## config.mk

```make
export PLATFORM = ihp-sg13g2
export DESIGN_NAME = instr_fetch_unit
export DESIGN_NICKNAME = d
export VERILOG_FILES = /design/src/rtl/fe_pkg.sv /design/src/rtl/ifu_timeout_counter.sv /design/src/rtl/instr_fetch_unit.sv
export SDC_FILE = /design/constraint.sdc
export NUM_CORES = 1
export LEC_CHECK = 0
export CAP_MARGIN = 0
export CORE_ASPECT_RATIO = 0.5
export CORE_MARGIN = 20
export CORE_UTILIZATION = 46
export CTS_BUF_LIST = sg13g2_buf_16
export DETAILED_ROUTE_END_ITERATION = 12
export DONT_BUFFER_PORTS = 1
export PLACE_DENSITY_LB_ADDON = 0.1
export SETUP_SLACK_MARGIN = 0.3
export SLEW_MARGIN = 20
export SYNTH_ARGS = -nofsm -noshare
export SYNTH_HDL_FRONTEND = slang
export SYNTH_SLANG_ARGS = --single-unit
```

## constraint.sdc

```tcl
create_clock -name clk -period 3.8 [get_ports clk]
set_input_delay 0.76 -clock clk [delete_from_list [all_inputs] [get_ports clk]]
set_output_delay 0.76 -clock clk [all_outputs]
set_load 0.02 [all_outputs]
```

## src/rtl/fe_pkg.sv

```systemverilog
// rtl/fe_pkg.sv - shared types and constants for the instruction fetch unit
package fe_pkg;

  localparam logic [31:0] IFU_RESET_PC_DEFAULT = 32'h0040_0000;
  localparam logic [31:0] IFU_NOP_INSTR        = 32'h0000_0013;

  typedef enum logic [2:0] {
    IF_IDLE,
    IF_REQ,
    IF_WAIT,
    IF_DONE,
    IF_FAULT
  } IFU_STATE_t;

  typedef enum logic [1:0] {
    FAULT_NONE,
    FAULT_MISALIGNED,
    FAULT_BUS_ERR,
    FAULT_TIMEOUT
  } IFU_FAULT_t;

  typedef enum logic [6:0] {
    OP_LOAD   = 7'b0000011,
    OP_FENCE  = 7'b0001111,
    OP_I_TYPE = 7'b0010011,
    OP_AUIPC  = 7'b0010111,
    OP_STORE  = 7'b0100011,
    OP_R_TYPE = 7'b0110011,
    OP_LUI    = 7'b0110111,
    OP_BRANCH = 7'b1100011,
    OP_JALR   = 7'b1100111,
    OP_JAL    = 7'b1101111,
    OP_SYSTEM = 7'b1110011
  } RV32I_OPCODE_t;

endpackage

```

## src/rtl/ifu_timeout_counter.sv

```systemverilog
// rtl/ifu_timeout_counter.sv - bus wait counter; tc flags the last allowed cycle
module ifu_timeout_counter #(
  parameter int unsigned LIMIT = 16
) (
  input  logic clk,
  input  logic rst,
  input  logic clr,
  input  logic en,
  output logic tc
);

  localparam int unsigned W = $clog2(LIMIT + 1);

  logic [W-1:0] cnt_q, cnt_d;

  always_comb begin
    cnt_d = cnt_q;
    if (clr)     cnt_d = '0;
    else if (en) cnt_d = cnt_q + W'(1);
  end

  always_ff @(posedge clk or negedge rst) begin
    if (!rst) cnt_q <= '0;
    else      cnt_q <= cnt_d;
  end

  // Count is cleared on the edge into IF_REQ, so LIMIT-1 marks the LIMIT-th busy cycle.
  assign tc = en && (cnt_q == W'(LIMIT - 1));

endmodule

```

## src/rtl/instr_fetch_unit.sv

```systemverilog
// rtl/instr_fetch_unit.sv - RV32I fetch stage (PC, IR, imem handshake); IFU_BUS_TIMEOUT_EN adds bus timeout
module instr_fetch_unit
  import fe_pkg::*;
#(
  parameter logic [31:0]  RESET_PC       = IFU_RESET_PC_DEFAULT,
  parameter int unsigned  TIMEOUT_CYCLES = 16
) (
  input  logic          clk,
  input  logic          rst,
  input  logic          fetch_start,
  input  logic          pc_update_en,
  input  logic [31:0]   next_pc,
  output logic          imem_req,
  output logic [31:0]   imem_addr,
  input  logic          imem_gnt,
  input  logic          imem_rvalid,
  input  logic [31:0]   imem_rdata,
  input  logic          imem_err,
  output logic [31:0]   pc,
  output logic [31:0]   pc_plus4,
  output logic [31:0]   instr,
  output RV32I_OPCODE_t opcode,
  output logic          instr_valid,
  output logic          fetch_busy,
  output logic          fetch_fault,
  output IFU_FAULT_t    fault_cause
);

  IFU_STATE_t  state_q, state_d;
  logic [31:0] pc_q, pc_d;
  logic [31:0] instr_q, instr_d;
  logic [31:0] pend_pc_q, pend_pc_d;
  logic        pend_q, pend_d;
  logic        instr_valid_q, instr_valid_d;
  logic        imem_req_q, imem_req_d;
  logic        busy_q, busy_d;
  logic        fault_q, fault_d;
  IFU_FAULT_t  cause_q, cause_d;

  logic        tmo_hit;
  logic        rsp;
  logic        take_fault;
  IFU_FAULT_t  new_cause;
  logic [31:0] fetch_pc;

`ifdef IFU_BUS_TIMEOUT_EN
  logic tmo_clr;
  assign tmo_clr = (state_d == IF_REQ) && (state_q != IF_REQ);

  ifu_timeout_counter #(.LIMIT(TIMEOUT_CYCLES)) u_timeout (
    .clk (clk),
    .rst (rst),
    .clr (tmo_clr),
    .en  (busy_q),
    .tc  (tmo_hit)
  );
`else
  logic unused_tmo_cfg;
  assign unused_tmo_cfg = (TIMEOUT_CYCLES != 0);
  assign tmo_hit        = 1'b0;
`endif

  always_comb begin
    state_d       = state_q;
    pc_d          = pc_q;
    instr_d       = instr_q;
    instr_valid_d = 1'b0;
    imem_req_d    = imem_req_q;
    fault_d       = fault_q;
    cause_d       = cause_q;
    pend_d        = pend_q;
    pend_pc_d     = pend_pc_q;
    take_fault    = 1'b0;
    new_cause     = FAULT_NONE;
    // A same-cycle PC update steers the new fetch (bypass).
    fetch_pc      = pc_update_en ? next_pc : pc_q;
    rsp           = imem_rvalid &&
                    (((state_q == IF_REQ) && imem_gnt) || (state_q == IF_WAIT));

    case (state_q)
      IF_IDLE, IF_FAULT: begin
        if (pc_update_en) pc_d = next_pc;
        if (fetch_start) begin
          if (fetch_pc[1:0] != 2'b00) begin
            take_fault = 1'b1;
            new_cause  = FAULT_MISALIGNED;
          end else begin
            state_d    = IF_REQ;
            imem_req_d = 1'b1;
            fault_d    = 1'b0;
            cause_d    = FAULT_NONE;
          end
        end else if (pc_update_en && (state_q == IF_FAULT)) begin
          state_d = IF_IDLE;
          fault_d = 1'b0;
          cause_d = FAULT_NONE;
        end
      end
      IF_REQ, IF_WAIT: begin
        // PC must stay put while the address is on the bus; park the update.
        if (pc_update_en) begin
          pend_d    = 1'b1;
          pend_pc_d = next_pc;
        end
        if ((state_q == IF_REQ) && imem_gnt) begin
          imem_req_d = 1'b0;
          state_d    = IF_WAIT;
        end
        if (rsp && !imem_err) begin
          instr_d       = imem_rdata;
          instr_valid_d = 1'b1;
          state_d       = IF_DONE;
        end else if (rsp) begin
          take_fault = 1'b1;
          new_cause  = FAULT_BUS_ERR;
        end else if (tmo_hit) begin
          take_fault = 1'b1;
          new_cause  = FAULT_TIMEOUT;
        end
      end
      IF_DONE: begin
        state_d = IF_IDLE;
        if (pc_update_en) pc_d = next_pc;
        else if (pend_q)  pc_d = pend_pc_q;
        pend_d = 1'b0;
      end
      default: state_d = IF_IDLE;
    endcase

    if (take_fault) begin
      state_d    = IF_FAULT;
      imem_req_d = 1'b0;
      fault_d    = 1'b1;
      cause_d    = new_cause;
      if (pend_d) pc_d = pend_pc_d;
      pend_d     = 1'b0;
    end

    busy_d = (state_d == IF_REQ) || (state_d == IF_WAIT);
  end

  always_ff @(posedge clk or negedge rst) begin
    if (!rst) begin
      state_q       <= IF_IDLE;
      pc_q          <= RESET_PC;
      instr_q       <= IFU_NOP_INSTR;
      instr_valid_q <= 1'b0;
      imem_req_q    <= 1'b0;
      busy_q        <= 1'b0;
      fault_q       <= 1'b0;
      cause_q       <= FAULT_NONE;
      pend_q        <= 1'b0;
      pend_pc_q     <= '0;
    end else begin
      state_q       <= state_d;
      pc_q          <= pc_d;
      instr_q       <= instr_d;
      instr_valid_q <= instr_valid_d;
      imem_req_q    <= imem_req_d;
      busy_q        <= busy_d;
      fault_q       <= fault_d;
      cause_q       <= cause_d;
      pend_q        <= pend_d;
      pend_pc_q     <= pend_pc_d;
    end
  end

  assign imem_req    = imem_req_q;
  assign imem_addr   = pc_q;
  assign pc          = pc_q;
  assign pc_plus4    = pc_q + 32'd4;
  assign instr       = instr_q;
  assign opcode      = RV32I_OPCODE_t'(instr_q[6:0]);
  assign instr_valid = instr_valid_q;
  assign fetch_busy  = busy_q;
  assign fetch_fault = fault_q;
  assign fault_cause = cause_q;

endmodule
```

== Word-level counts from Yosys, hierarchy flattened ==
Cells that the tools add are included.
Word-level totals
  flip-flop bits (word level): 106
  input port bits: 71
  output and inout port bits: 141
  logic and storage cells: 83
Operators by class
  add/sub/neg operators: 1
  equality and inequality tests: 10
  muxes and demuxes: 45
  reduce and logical (&&, ||, !) cells: 17
Operator list (count)
  2-to-1 mux 32 bit: 7
  case mux 32 bit (2 select lines): 1
  adder 32 x 3 -> 32 bit, second input constant: 1
  2-to-1 mux 1 bit: 19
  2-to-1 mux 3 bit: 6
  2-to-1 mux 2 bit: 7
  != test 3 bit, second input constant: 4
  == test 3 x 2 -> 1 bit, second input constant: 3
  == test 3 x 1 -> 1 bit, second input constant: 2
  case mux 1 bit (2 select lines): 3
  case mux 3 bit (2 select lines): 1
  nonzero test 3 bit: 2
  logical AND 1 bit: 4
  case mux 2 bit (2 select lines): 1
  AND reduction 4 bit: 1
  nonzero test 2 bit: 2
  OR reduction 2 bit: 2
  == test 3 bit, second input constant: 1
  logical NOT 3 bit: 1
  AND reduction 3 bit: 1
  logical OR 1 bit: 2
  AND reduction 2 bit: 1
  logical NOT 1 bit: 1

== Longest topological paths before layout ==
Gate-level depths: netlist of run 1.
  depth after elaboration: 10
  gate-level depth with buffers: 9
  mapped depth without buffers: 5

== Least setup slack after synthesis of run 1 ==
No wires, ideal clock.
  path type: register -> output
  start: reg pc_q[2] (netlist: imem_addr[2])
  end: out pc_plus4[28]
  arrival: 1375 ps
  required time: 3040 ps
  setup slack: 1665 ps
  stages on the path, launching flop included: 8
  buffers on the path: 2
  cell sequence: dfrbpq_1 -> buf_8 -> and4_1 -> buf_8 -> nand4_1 -> or4_1 -> nor4_1 -> xor2_1
On the way
  word-level cells in the longest chain between the ends: 1
Ends and longest elaborated chain
  start: declaration: RTL line instr_fetch_unit.sv:30  | logic [31:0] pc_q, pc_d;
  start signal: assignment: RTL line instr_fetch_unit.sv:156  | pc_q <= pc_d;
  adder 32 x 3 -> 32 bit: RTL line instr_fetch_unit.sv:171  | assign pc_plus4 = pc_q + 32'd4;
  end: declaration: RTL line instr_fetch_unit.sv:20  | output logic [31:0] pc_plus4,
Every way passes these cells.

== Worst setup path in the final report of run 1 ==
Same ends and word-level chain as after synthesis.

==> results.py, run 1 <==
metrics = {
    "clock_tree": {
        "cts_hold_buf": 0,
        "clk_pin_slew_ps": 30,
        "cts_buffers": 17,
        "cts_tree": "done",
        "cts_repair_resize_count": 0,
        "cts-root-buf": "buf_16",
        "numClockSinks": 106,
        "worst_skew_pair.late_latency_ps": 210,
        "cts_buffer_depth": 2,
        "postCtsSetupRepairBufs": 0,
        "htree_levels": 4,
    },
    "layout": {
        "fin_cells": 636,
        "regArea_mm2": 0.00519,
        "final_common_cell": "dfrbpq_1",
        "drive_above_1_share_pct": 3.30,
        "layout.nets": 703,
        "fillCellCount": 1228,
        "fin_util_pct": 50.1,
        "stdcell_area_mm2": 0.0109,
        "layout_common_cells": "106 x dfrbpq_1, 72 x o21ai_1, 61 x a21oi_1, 61 x a22oi_1, 53 x buf_1",
        "syn2layout_area_growth_pct": 3.84,
        "antennaDiodeCount": 0,
        "multi_input_area_mm2": 0.00430,
    },
    "route": {
        "dr.pass1.iters": 4,
        "drt_iter0_drc": 228,
        "ant_nets": 0,
        "vias_per_cell": 6.95,
        "drc": 0,
        "wl_per_cell_um": 35.7,
        "drt-total-wl_um": 22700,
        "vias": 4421,
    },
    "setup_path": {
        "crit_buf_inv": 0,
        "start_kind": "flop",
        "worst_ep_required_time_ps": 3040,
        "path_cells": "and4_1, nand4_1, or4_1, nor4_1, xor2_1",
        "critPathMaxStageDelay_ps": 390,
        "crit_fanout": 8,
        "critPathTopFamily": "simple AND/OR/NAND/NOR gates",
        "cp.arrival_ps": 2150,
        "r2r_slack_ps": 1790,
        "crit_type": "flop to output port",
        "cp_slowest_cell": "or4_1",
        "cp-end-kind": "output port",
    },
    "place": {
        "place_inst": 613,
        "place_congestion": 0.554,
        "port_buffers": 0,
        "dp_hpwl_um": 17200,
        "dpl-instance-area_mm2": 0.0101,
    },
    "floorplan": {
        "die_w_um": 254,
        "io_pins": 212,
        "start_util_pct": 48.3,
        "core_mm2": 0.0218,
        "die_h_um": 147,
        "die_area_mm2": 0.0373,
        "fp-row-count": 27,
        "nWellTaps": 0,
    },
    "timing": {
        "worstMarginPinSlew_ps": 392,
        "grt_setup_unrepaired": "no",
        "drv_slew": 0,
        "fmax_mhz": 344,
        "hold_viol": 0,
        "drv_fanout": 1,
        "max_slew_margin_pct": 84.4,
        "finalSetupViolations": 0,
        "fin_crit_sh_pct": 76.5,
        "finalSetupTns_ps": 0,
        "min_period_ps": 2910,
        "finClkSkew_ps": 4.07,
        "whs_ps": 282,
    },
    "synthesis": {
        "yosys_warnings": 1,
        "yosys.area.top_type": "dfrbpq_1",
        "synth_fp_nets": 728,
        "netlist_instances": 657,
        "synth.top_cell.area_share_pct": 49.4,
        "avgSynthCellArea_um2": 16.0,
        "synth_area_mm2": 0.0105,
        "yosysSeqAreaShare_pct": 49.4,
        "synth.ff_latch_count": 106,
        "synth_ff_type": "dfrbpq_1",
        "netlist_top_cells_area": "dfrbpq_1 49%, a22oi_1 6.3%, o21ai_1 6.2%",
        "synthDistinctLibCells": 29,
    },
    "worst_hold_path": {
        "min_path_type": "flop to flop",
    },
    "global_route": {
        "grt_pass1_vias": 4639,
        "grt_overflow": 0,
        "grt_max_degree": 107,
        "grt_antenna_before_repair": 0,
        "grt_pass1_wl_um": 34000,
        "grt_usage_pct": 7.95,
    },
    "job": {
        "cap_violations": 0,
    },
    "power_and_ir_drop": {
        "leakagePower_nw": 744,
        "powerDensity_mw_per_mm2": 494,
        "ir_worst_vdd_v": 0.0105,
    },
    "outcome": {
        "violations": "max-fanout violations",
        "status": "finished with violations",
    },
}
final cells by class:
type / count / area share, %
multi-input cells: 408 / 39.3
repair buffers: 53 / 3.52
clock inverters: 6 / 0.299
clock buffers: 17 / 7.06
inverters: 46 / 2.29
flip-flops and latches: 106 / 47.5
state kept, by name, indices dropped and copies added (netlist names):
register	cells
fault_cause	2
fetch_busy	1
fetch_fault	1
imem_addr	32
imem_req	1
instr	32
instr_valid	1
pend_pc_q	32
pend_q	1
state_q	3
Yosys cell counts, drive strengths merged, types with 4 or more instances:
cell type	count
nor3	6
nand3	10
a21oi	61
o21ai	72
inv	46
xor2	11
and2	8
xnor2	19
nor2	10
nand4	6
or2	4
buf	97
nand3b	4
mux2	35
a21o	4
nand2	46
nor2b	37
a22oi	61
dfrbpq	106
nand2b	5
where the power goes:
part | switching (mW) | internal (mW)
Combinational | 0.937 | 0.589
Clock | 0.327 | 0.650
Sequential | 0.622 | 2.27
worst register-to-register path, stage delays in order, from the launching register on:
cell and delay, ps:
dfrbpq_1 370, nor3_1 110, a21o_1 170, o21ai_1 310
and2_1 280, buf_1 220, buf_1 230, mux2_1 200
per-layer routing:
metal	track usage [%]	share of wire, %	wire, um	vias to the layer above
Metal1	-	-	-	2249
Metal2	19.3	54	12100	2116
Metal3	13.1	45	10200	54
Metal4	0.118	1.4	323	2
Metal5	0	0.013	3	-
final timing paths:
kind,from,endpoint,cells after the start
worst min register to register,instr[1],instr[1],2
max in group asynchronous,rst,instr[16],0
worst max register to register,imem_addr[0],imem_addr[0],7
worst min-delay path,instr[1],instr[1],2
worst max-delay path,imem_addr[2],pc_plus4[28],5
min in group asynchronous,rst,pend_pc_q[13],0
per-stage QoR:
step | power (mW) | setup slack (ps)
2_1_floorplan | 4.11 | 1670
3_3_place_gp | 4.43 | 1110
3_5_place_dp | 4.45 | 1080
4_1_cts | 5.44 | 836
5_1_grt | 5.69 | 721
6_report | 5.40 | 892
kinds of logic (layout without fill, tap and decap cells):
| kind of cell | Yosys count | after routing | share of synthesized area [%] |
|---|---|---|---|
| mux | 35 | 35 | 6.04 |
| xor+xnor | 30 | 30 | 4.14 |
| simple gates | 144 | 144 | 12.3 |
| compound gates | 199 | 199 | 18.4 |
| flops | 106 | 106 | 49.4 |
| buf+inv | 143 | 122 | 9.83 |
(Power assumes the default switching activity.)
==> run 2: changes to the inputs <==
- clock period: 3.8 -> 2.99 ns (I/O delays scaled with it)
==> run 2 against run 1 <==
Effect of this change:
- the run still ends with max-fanout violations unresolved
- critical path depth is 1 higher
- utilization grew 0.32 points
- non-clock buffer count grew 7
- critical endpoint is now pc_plus4[20]
- largest cell class unchanged
==> results.py, run 2 (synthesis gave the netlist of run 1 again) <==
metrics = {
    "route": {
        "wl_per_cell_um": 35.3,
        "drt-total-wl_um": 22700,
        "vias_per_cell": 7.04,
        "vias": 4525,
        "drc": 0,
        "wl_metal2_um": 12200,
        "drt_iter0_drc": 243,
        "ant_nets": 0,
        "metal3WireLength_um": 9940,
        "wl_metal4_um": 583,
        "dr.pass1.iters": 4,
    },
    "floorplan": {
        "nWellTaps": 0,
        "die_h_um": 147,
        "fp-row-count": 27,
        "io_pins": 212,
        "start_util_pct": 48.3,
        "core_mm2": 0.0218,
        "die_area_mm2": 0.0373,
        "die_w_um": 254,
    },
    "setup_path": {
        "cp_slowest_cell": "or4_2",
        "crit_type": "flop to output port",
        "cp-end-kind": "output port",
        "critPathMaxStageDelay_ps": 400,
        "path_cells": "and2_1, nand4_1, or4_2, buf_1, nor2_1, xor2_1",
        "critPathTopFamily": "simple AND/OR/NAND/NOR gates",
        "worst_ep_required_time_ps": 2390,
        "ff2ff_path_depth": 8,
        "crit_buf_inv": 1,
        "crit_fanout": 7,
        "cp.arrival_ps": 1890,
        "cp_num_cells": 6,
        "start_kind": "flop",
    },
    "timing": {
        "hold_viol": 0,
        "finClkSkew_ps": 4.29,
        "fin_crit_sh_pct": 83.2,
        "finalSetupTns_ps": 0,
        "max_slew_margin_pct": 85.9,
        "grt_setup_unrepaired": "no",
        "fmax_mhz": 402,
        "drv_slew": 0,
        "finalSetupViolations": 0,
        "min_period_ps": 2490,
        "worstMarginPinSlew_ps": 354,
        "drv_fanout": 1,
        "whs_ps": 280,
    },
    "clock_tree": {
        "cts_tree": "done",
        "postCtsSetupRepairBufs": 0,
        "cts_buffers": 17,
        "clk_pin_slew_ps": 30,
        "numClockSinks": 106,
        "worst_skew_pair.late_latency_ps": 220,
        "cts-root-buf": "buf_16",
        "cts_repair_resize_count": 0,
        "cts_hold_buf": 0,
        "htree_levels": 4,
        "cts_buffer_depth": 2,
    },
    "global_route": {
        "grt_max_degree": 107,
        "grt_overflow": 0,
        "grt_pass1_vias": 4508,
        "grt_pass1_wl_um": 34000,
        "grt_antenna_before_repair": 0,
        "grt_usage_pct": 7.94,
    },
    "place": {
        "place_congestion": 0.559,
        "port_buffers": 0,
        "dp_hpwl_um": 17200,
    },
    "worst_hold_path": {
        "min_path_cells": 2,
        "min_path_type": "flop to flop",
    },
    "layout": {
        "fillCellCount": 1228,
        "layout.nets": 710,
        "final_common_cell": "dfrbpq_1",
        "antennaDiodeCount": 0,
        "syn2layout_area_growth_pct": 4.52,
        "layout_common_cells": "106 x dfrbpq_1, 72 x o21ai_1, 61 x a21oi_1, 61 x a22oi_1, 60 x buf_1",
        "drive_above_1_share_pct": 3.73,
    },
    "power_and_ir_drop": {
        "power_mw": 6.86,
        "ir_worst_vdd_v": 0.00688,
        "leakagePower_nw": 740,
        "powerDensity_mw_per_mm2": 624,
    },
    "outcome": {
        "status": "finished with violations",
        "violations": "max-fanout violations",
    },
    "job": {
        "cap_violations": 0,
    },
}
==> run 2: final timing paths <==
path | from | to | slack (ps)
setup reg to reg | state_q[1] | imem_addr[21] | 1040
setup / recovery | imem_addr[8] | pc_plus4[20] | 500
max in group asynchronous | rst | instr[11] | 2420
min in group asynchronous | rst | imem_addr[15] | 490
hold reg to reg | instr[4] | instr[4] | 280
hold / removal | instr[4] | instr[4] | 280
==> run 2: power breakdown <==
group / total, mW / switching [mW] / internal [mW]
sequential: 3.59 / 0.707 / 2.89
clock: 1.24 / 0.414 / 0.826
combinational: 2.03 / 1.27 / 0.762
==> run 2: final cells by class <==
| class | count | area, um^2 | share of cell area (%) |
|---|---|---|---|
| sequential | 106 | 5190 | 47.2 |
| inverter | 46 | 250 | 2.28 |
| clock inverter | 6 | 32.7 | 0.297 |
| timing repair buffer | 60 | 435 | 3.96 |
| multi-input combinational | 408 | 4320 | 39.2 |
| clock buffer | 17 | 771 | 7.01 |
==> run 2: per-layer routing <==
metal	GRT usage [%]	share of wire, %	up-vias
Metal1	-	-	2265
Metal2	20.2	54	2145
Metal3	12.4	44	113
Metal4	0.0237	2.6	2
Metal5	0	0.0088	-
==> run 2: through the flow <==
step,instances,util (%),setup slack [ps],instance area [um^2]
detailed placement,620,46.7,648,10200
floorplan,657,-,1020,10500
global placement,620,46.7,646,10200
finish,643,50.5,502,11000
global route,643,50.5,308,11000
CTS,643,50.4,397,11000
==> run 2: worst reg2reg max path, stage by stage (launching register included) <==
cell and delay [ps]:
dfrbpq_1 200, buf_1 140, nor2_1 310, nand2_1 150, o21ai_1 230, and2_1 240, buf_1 230, buf_1 220
a22oi_1 110
